[config.mk]
export PLATFORM = ihp-sg13g2
export DESIGN_NAME = hazard_stall_unit
export DESIGN_NICKNAME = d
export VERILOG_FILES = /design/src/rtl/hazard_stall_unit.sv
export SDC_FILE = /design/constraint.sdc
export NUM_CORES = 1
export LEC_CHECK = 0
export BUFFER_PORTS_ARGS = -buffer_cell sg13g2_buf_2
export CORE_UTILIZATION = 53
export DETAILED_ROUTE_END_ITERATION = 6
export PLACE_DENSITY = 0.78
export SETUP_SLACK_MARGIN = 0.02
export SLEW_MARGIN = 20
export SYNTH_ARGS = -nofsm -noshare
export SYNTH_HDL_FRONTEND = slang
export SYNTH_SLANG_ARGS = --single-unit
[constraint.sdc]
create_clock -name clk -period 1.7 [get_ports clk]
set_input_delay 0.085 -clock clk [delete_from_list [all_inputs] [get_ports clk]]
set_output_delay 0.085 -clock clk [all_outputs]
set_load 0.05 [all_outputs]
[src/rtl/hazard_stall_unit.sv]
// Load-use / branch-flush / mul-div freeze sequencer for the ID/EX control path.
// Control outputs are combinational from state and inputs; only state, mdCnt and stallCount are registered.
module hazard_stall_unit #(
    parameter int MD_LATENCY  = 8,
    parameter int STALL_CNT_W = 16
) (
    input  logic                   clk,
    input  logic                   rst_n,
    input  logic [3:0]             idreg1,
    input  logic [3:0]             idreg2,
    input  logic                   idUse1,
    input  logic                   idUse2,
    input  logic [3:0]             exRegDest,
    input  logic [1:0]             exW,
    input  logic                   exMemRead,
    input  logic                   branchTaken,
    input  logic                   mdStart,
    input  logic                   stallClr,
    output logic                   pcWrite,
    output logic                   ifidWrite,
    output logic                   ifidFlush,
    output logic                   idexWrite,
    output logic                   idexBubble,
    output logic                   exmemBubble,
    output logic                   mdBusy,
    output logic                   mdDone,
    output logic [STALL_CNT_W-1:0] stallCount
);

    typedef enum logic {RUN, MD_BUSY} state_e;

    // The mdStart cycle is the first freeze cycle, so the countdown starts two short.
    localparam logic [7:0] MD_INIT = 8'(MD_LATENCY - 2);

    state_e                 state_q, state_d;
    logic [7:0]             md_cnt_q, md_cnt_d;
    logic [STALL_CNT_W-1:0] stall_cnt_q, stall_cnt_d;
    logic                   load_use;

    assign load_use = exMemRead && exW[0] &&
                      ((idUse1 && (idreg1 == exRegDest)) ||
                       (idUse2 && (idreg2 == exRegDest)));

    always_ff @(posedge clk or negedge rst_n) begin
        if (!rst_n) begin
            state_q     <= RUN;
            md_cnt_q    <= 8'd0;
            stall_cnt_q <= '0;
        end else begin
            state_q     <= state_d;
            md_cnt_q    <= md_cnt_d;
            stall_cnt_q <= stall_cnt_d;
        end
    end

    always_comb begin
        state_d  = state_q;
        md_cnt_d = md_cnt_q;
        case (state_q)
            RUN: begin
                if (!branchTaken && mdStart) begin
                    state_d  = MD_BUSY;
                    md_cnt_d = MD_INIT;
                end
            end
            default: begin
                if (md_cnt_q != 8'd0) begin
                    md_cnt_d = md_cnt_q - 8'd1;
                end else begin
                    state_d = RUN;
                end
            end
        endcase
    end

    always_comb begin
        pcWrite     = 1'b1;
        ifidWrite   = 1'b1;
        ifidFlush   = 1'b0;
        idexWrite   = 1'b1;
        idexBubble  = 1'b0;
        exmemBubble = 1'b0;
        mdBusy      = 1'b0;
        mdDone      = 1'b0;
        if (rst_n) begin
            case (state_q)
                RUN: begin
                    if (branchTaken) begin
                        ifidFlush  = 1'b1;
                        idexBubble = 1'b1;
                    end else if (mdStart) begin
                        pcWrite     = 1'b0;
                        ifidWrite   = 1'b0;
                        idexWrite   = 1'b0;
                        exmemBubble = 1'b1;
                        mdBusy      = 1'b1;
                    end else if (load_use) begin
                        pcWrite    = 1'b0;
                        ifidWrite  = 1'b0;
                        idexBubble = 1'b1;
                    end
                end
                default: begin
                    // Same mul/div still occupies EX: branch, start and load-use are ignored.
                    if (md_cnt_q != 8'd0) begin
                        pcWrite     = 1'b0;
                        ifidWrite   = 1'b0;
                        idexWrite   = 1'b0;
                        exmemBubble = 1'b1;
                        mdBusy      = 1'b1;
                    end else begin
                        mdDone = 1'b1;
                    end
                end
            endcase
        end
    end

    always_comb begin
        stall_cnt_d = stall_cnt_q;
        if (stallClr) begin
            stall_cnt_d = '0;
        end else if (!pcWrite && (stall_cnt_q != '1)) begin
            stall_cnt_d = stall_cnt_q + 1'b1;
        end
    end

    assign stallCount = stall_cnt_q;

endmodule

==> metrics.yaml, run 1 <==
area_delta_synth_final_pct: 19.5
ant_nets: 0
slew_headroom: 0.882
die_w_um: 108
hold_slack_ns: 0.0478
yosys_warnings: 1
skew_ns: 0.00555
cp_cell_sequence: "nor4_2 -> and4_1 -> nor3_2 -> inv_4 -> o21ai_1 -> buf_4 -> buf_1 -> and4_1 -> nor3_1"
ios: 46
synth_top_area_share: 0.435
synth_seq_cells: 25
cap_violations: 0
worstSetupStartpoint: "md_cnt_q[2]"
synth_comb_area_leader: "simple AND/OR/NAND/NOR gates"
cts_sinks: 25
seq_area_frac_synth: 0.435
cp-endpoint: "stallCount[13]"
cts_resized: 0
cp-start-kind: "flop"
fin_crit_ns: 1.57
numCtsBuffers: 5
peakVddDrop_mv: 4.22
synth_area_leader_cell: "dfrbpq_1"
rr_endpoint: "stallCount[13]"
drt_wl_total_mm: 6.10
cp.depth: 9
drt-initial-drc-count: 169
crit_slowest_cell: "and4_1"
via_count: 1583
hold_path_class: "input port to flop"
wl_per_cell_um: 24.8
gp_congestion: 0.611
crit_top_cell: "and4_1"
taps: 0
die_y_um: 108
grt_max_degree: 9
cts_root_buf: "buf_4"
die_area_mm2: 0.0116
antenna_found_initial: 0
finalCritPeriodShare: 0.921
powerDensity_mw_per_mm2: 504
avgSynthCellArea_um2: 15.0
worstHoldStart: "stallClr"
grt_setup_unrepaired: "no"
io_buffers: 44
p_total_mw: 1.69
crit_fanout: 7
r2r_setup_slack_ns: 0.13
setup_viol: 0
r2r_cells: 9
grt_overflow_total: 0
diodes: 0
synth_cell_types: 33
synthCells: 187
endpoint_kind: "flop"
synth_xor_area_frac: 0.0413
place_hpwl_mm: 4.90
mostFrequentLayoutCells: "44 x buf_2, 25 x dfrbpq_1, 20 x inv_1, 20 x a21oi_1"
critPathBufInv: 3
synth-compound-area-share: 0.143
power_leakage_nw: 116
drv_fanout: 0
vias_per_cell: 6.43
cts_setup_buffers: 0
arrival_ns: 1.62
synthMuxAreaShare: 0.0194
grt_pass1_vias: 1528
rows: 18
holdBufCountCts: 0
nNetsFinal: 267
cp_top_family: "simple AND/OR/NAND/NOR gates"
drv_slew: 0
clk_pin_slew_ns: 0.05
grt_pass1_wl_mm: 9.81
final_common_cell: "buf_2"
clk_latency_ns: 0.20
drive_above_1_share: 0.232
required_ns: 1.75
syn_nets: 209
crit_type: "flop to flop"
htree_levels: 2
core_area_mm2: 0.00493
synthSimpleGateAreaFrac: 0.301
clk_path_buf_depth: 2
status: "complete, no violations"
post-route-drc-count: 0
synth.cell_area_mm2: 0.00281
fin_setup_tns_ns: 0
slowest_delay_ns: 0.26
fmax_mhz: 639
grt.total_usage: 0.0785
cts_tree: "built"
detail_route.first_pass.iterations: 4
start_util: 0.570
synthTopCellsByArea: "dfrbpq_1 44%, a21oi_1 6.5%, and4_1 4.6%"
r2r_start: "md_cnt_q[2]"
hold_viol_final: 0
max_slew.worst_pin.slew_ns: 0.295
-- kinds of logic after synthesis --
logic type	count (synthesis)
buffers and inverters	27
multiplexers	3
XOR/XNOR	8
flip-flops	25
AND/OR/NAND/NOR	84
AO/OA/AOI/OAI	40
-- report_power, final --
part	internal [mW]	switching [mW]
clock	0.114	0.133
combinational	0.177	0.282
sequential	0.917	0.0708
-- Yosys cell counts (all sizes together) --
master	count
nand3	14
a221oi	1
and3	3
a22oi	1
nor2b	8
a21oi	20
buf	8
nand3b	2
or3	1
and2	4
xnor2	2
nand2b	2
or4	1
nor3	10
a21o	9
xor2	6
nor2	9
inv	19
o21ai	9
nand4	4
dfrbpq	25
mux2	3
or2	2
nor4	5
and4	9
nand2	10
-- worst register-to-register path: cells and delay by family, from the launching register on --
kind	cells	stage delay [ns]
AOI/OAI and AO/OA	1	0.09
and+or+nand+nor	5	0.79
DFF	1	0.25
buffers and inverters	3	0.29
-- per-layer routing --
layer	up-vias	track usage	routed length (um)
Metal5	-	0	5
Metal2	706	0.205	3130
Metal1	792	-	-
Metal3	83	0.116	2600
Metal4	2	0.00424	366
-- cell type report --
| class | instances | area [um2] |
|---|---|---|
| Clock buffer | 5 | 72.6 |
| Clock inverter | 3 | 16.3 |
| Timing Repair Buffer | 59 | 515 |
| Inverter | 19 | 111 |
| Fill cell | 243 | 1570 |
| Multi-Input combinational cell | 135 | 1420 |
| Sequential cell | 25 | 1220 |
-- stage by stage --
| step | worst slack (ns) | cell area [um2] | instances | utilization |
|---|---|---|---|---|
| floorplan | 0.0824 | 2820 | 187 | - |
| global placement | 0.205 | 3250 | 236 | 0.659 |
| detailed placement | 0.0868 | 3250 | 236 | 0.659 |
| CTS | 0.0653 | 3340 | 244 | 0.677 |
| global route | 0.00733 | 3360 | 246 | 0.681 |
| finish | 0.134 | 3360 | 246 | 0.681 |
-- how the worst min path moves through the flow --
| stage | to | cells past startpoint |
|---|---|---|
| 2_1_floorplan | md_cnt_q[0] | 0 |
| 5_1_grt | stallCount[15] | 2 |
| 3_5_place_dp | stallCount[15] | 2 |
| 6_report | stallCount[15] | 2 |
| 3_3_place_gp | stallCount[15] | 2 |
| 4_1_cts | stallCount[15] | 2 |
-- registers in the layout, summed over array words and instances, names as in the netlist --
register	flops
stallCount	16
md_cnt_q	8
state_q	1
Power figures use the tool's default switching activity.
==> run 2, diff against run 1 <==
--- a/config.mk
+++ b/config.mk
@@ -5,10 +5,10 @@
 export SDC_FILE = /design/constraint.sdc
 export NUM_CORES = 1
 export LEC_CHECK = 0
-export BUFFER_PORTS_ARGS = -buffer_cell sg13g2_buf_2
-export CORE_UTILIZATION = 53
+export CORE_UTILIZATION = 60
 export DETAILED_ROUTE_END_ITERATION = 6
-export PLACE_DENSITY = 0.78
+export DONT_BUFFER_PORTS = 1
+export PLACE_DENSITY = 0.75
 export SETUP_SLACK_MARGIN = 0.02
 export SLEW_MARGIN = 20
 export SYNTH_ARGS = -nofsm -noshare
==> metrics.yaml, run 2 (same netlist as run 1, synthesis figures left out) <==
area_delta_synth_final_pct: 11.0
setup_viol: 0  # unchanged
fin_setup_tns_ns: 0  # unchanged
ant_nets: 0  # unchanged
drive_above_1_share: 0.0773  # -0.154
io_buffers: 0  # -100%
grt_overflow_total: 0  # unchanged
required_ns: 1.62  # -0.13 ns
cts_tree: "built"
clk_path_buf_depth: 2  # unchanged
clk_latency_ns: 0.21  # about the same
wl_per_cell_um: 24.2  # -2.5%
r2r_start: "state_q"
fin_crit_ns: 1.53  # -0.0407 ns
place_hpwl_mm: 3.95  # -19%
power_leakage_nw: 95.6  # -17%
post-route-drc-count: 0  # unchanged
final_common_cell: "buf_1"
dp_cells: 203  # -14%
crit_fanout: 8  # +1
cts_sinks: 25  # unchanged
rows: 17  # -1
clk_pin_slew_ns: 0.08  # +0.03 ns
peakVddDrop_mv: 5.38  # +27%
gp_congestion: 0.578  # -5.3%
worstHoldStart: "stallClr"
grt_setup_unrepaired: "no"
htree_levels: 2  # unchanged
hold_viol_final: 0  # unchanged
grt_max_degree: 26  # +17
arrival_ns: 1.44  # -0.18 ns
fmax_mhz: 656  # +2.7%
worstSetupStartpoint: "state_q"
status: "complete, no violations"
core_area_mm2: 0.00438  # -11%
hold_path_class: "input port to flop"
largest_register_ffs: 16  # unchanged
start_util: 0.642  # +0.0718
cts_root_buf: "buf_2"
die_y_um: 103  # -4.1%
cap_violations: 0  # unchanged
crit_type: "flop to output pin"
dp_slack_ns: 0.175  # +0.0880 ns
mostFrequentLayoutCells: "29 x buf_1, 23 x dfrbpq_1, 20 x inv_1, 20 x a21oi_1, 14 x nand3_1"
antenna_found_initial: 0  # unchanged
numCtsBuffers: 5  # unchanged
cp-start-kind: "flop"
die_w_um: 103  # -4.1%
slew_headroom: 0.834  # -0.0485
die_area_mm2: 0.0107  # -8.0%
max_slew.worst_pin.slew_ns: 0.417  # +0.122 ns
drv_fanout: 0  # unchanged
taps: 0  # unchanged
grt_pass1_wl_mm: 8.51  # -13%
drt_wl_total_mm: 5.32  # -13%
finalWorstSetupSlack_ns: 0.175  # +0.0407 ns
diodes: 0  # unchanged
ios: 46  # unchanged
drt-initial-drc-count: 96  # -43%
detail_route.first_pass.iterations: 4  # unchanged
stdcell_count: 220  # -11%
p_total_mw: 1.60  # -5.7%
vias_per_cell: 6.56  # +1.9%
via_count: 1443  # -8.8%
drv_slew: 0  # unchanged
finalCritPeriodShare: 0.897  # -0.0240
endpoint_kind: "output pin"
skew_ns: 0.0117  # +0.00612 ns
grt_pass1_vias: 1326  # -13%
grt.total_usage: 0.0701  # -0.00838
nNetsFinal: 241  # -9.7%
powerDensity_mw_per_mm2: 512  # +1.6%
-- run 2: path summary, 6_finish.rpt --
| path | endpoint | slack, ns | cells after the start |
|---|---|---|---|
| min | stallCount[2] | 0.03 | 2 |
| max in group asynchronous | stallCount[5] | 0.89 | 3 |
| max | ifidWrite | 0.17 | 8 |
| min in group asynchronous | stallCount[7] | 0.50 | 2 |
| max reg2reg | stallCount[14] | 0.18 | 9 |
| min reg2reg | md_cnt_q[7] | 0.32 | 2 |
-- run 2: worst max-delay path, cell delays in order (launching register included) --
cell	delay (ns)
dfrbpq_2	0.25
nor2b_1	0.17
and4_2	0.24
or3_1	0.09
o21ai_1	0.07
buf_1	0.12
buf_2	0.13
inv_2	0.06
buf_16	0.09
-- run 2: through the flow --
| stage | hold slack [ns] | instance area [um2] | util |
|---|---|---|---|
| 6_report | 0.0273 | 3120 | 0.713 |
| 5_1_grt | 0.00642 | 3120 | 0.713 |
| 3_5_place_dp | 0.147 | 2970 | 0.678 |
| 3_3_place_gp | 0.145 | 2970 | 0.678 |
| 4_1_cts | 0.0159 | 3060 | 0.699 |
| 2_1_floorplan | 0.182 | 2820 | - |
-- run 2: where the power goes --
part | total [mW] | internal [mW] | switching, mW
Clock | 0.192 | 0.0646 | 0.127
Sequential | 0.980 | 0.915 | 0.0651
Combinational | 0.426 | 0.168 | 0.257
Total | 1.60 | 1.15 | 0.450
-- run 2: area by class of cell --
type	count	area [um2]
Clock inverter	3	16.3
Multi-Input combinational cell	135	1420
Fill cell	201	1260
Sequential cell	25	1230
Timing Repair Buffer	33	298
Clock buffer	5	45.4
Inverter	19	111
-- run 2: what timing repair did --
action                                 4_1_cts  5_1_grt
endpoints found under the hold margin       39        0
setup endpoints to repair                    0        3
gates resized for setup                      0        4
setup buffers                                0        1
hold buffers                                 2        0
-- run 2: per-layer routing --
metal   vias up  routed length, um  track usage
Metal5        -                  0            0
Metal4        0                206     0.000455
Metal3       47               2110       0.0977
Metal2      653               3000        0.195
Metal1      743                  -            -
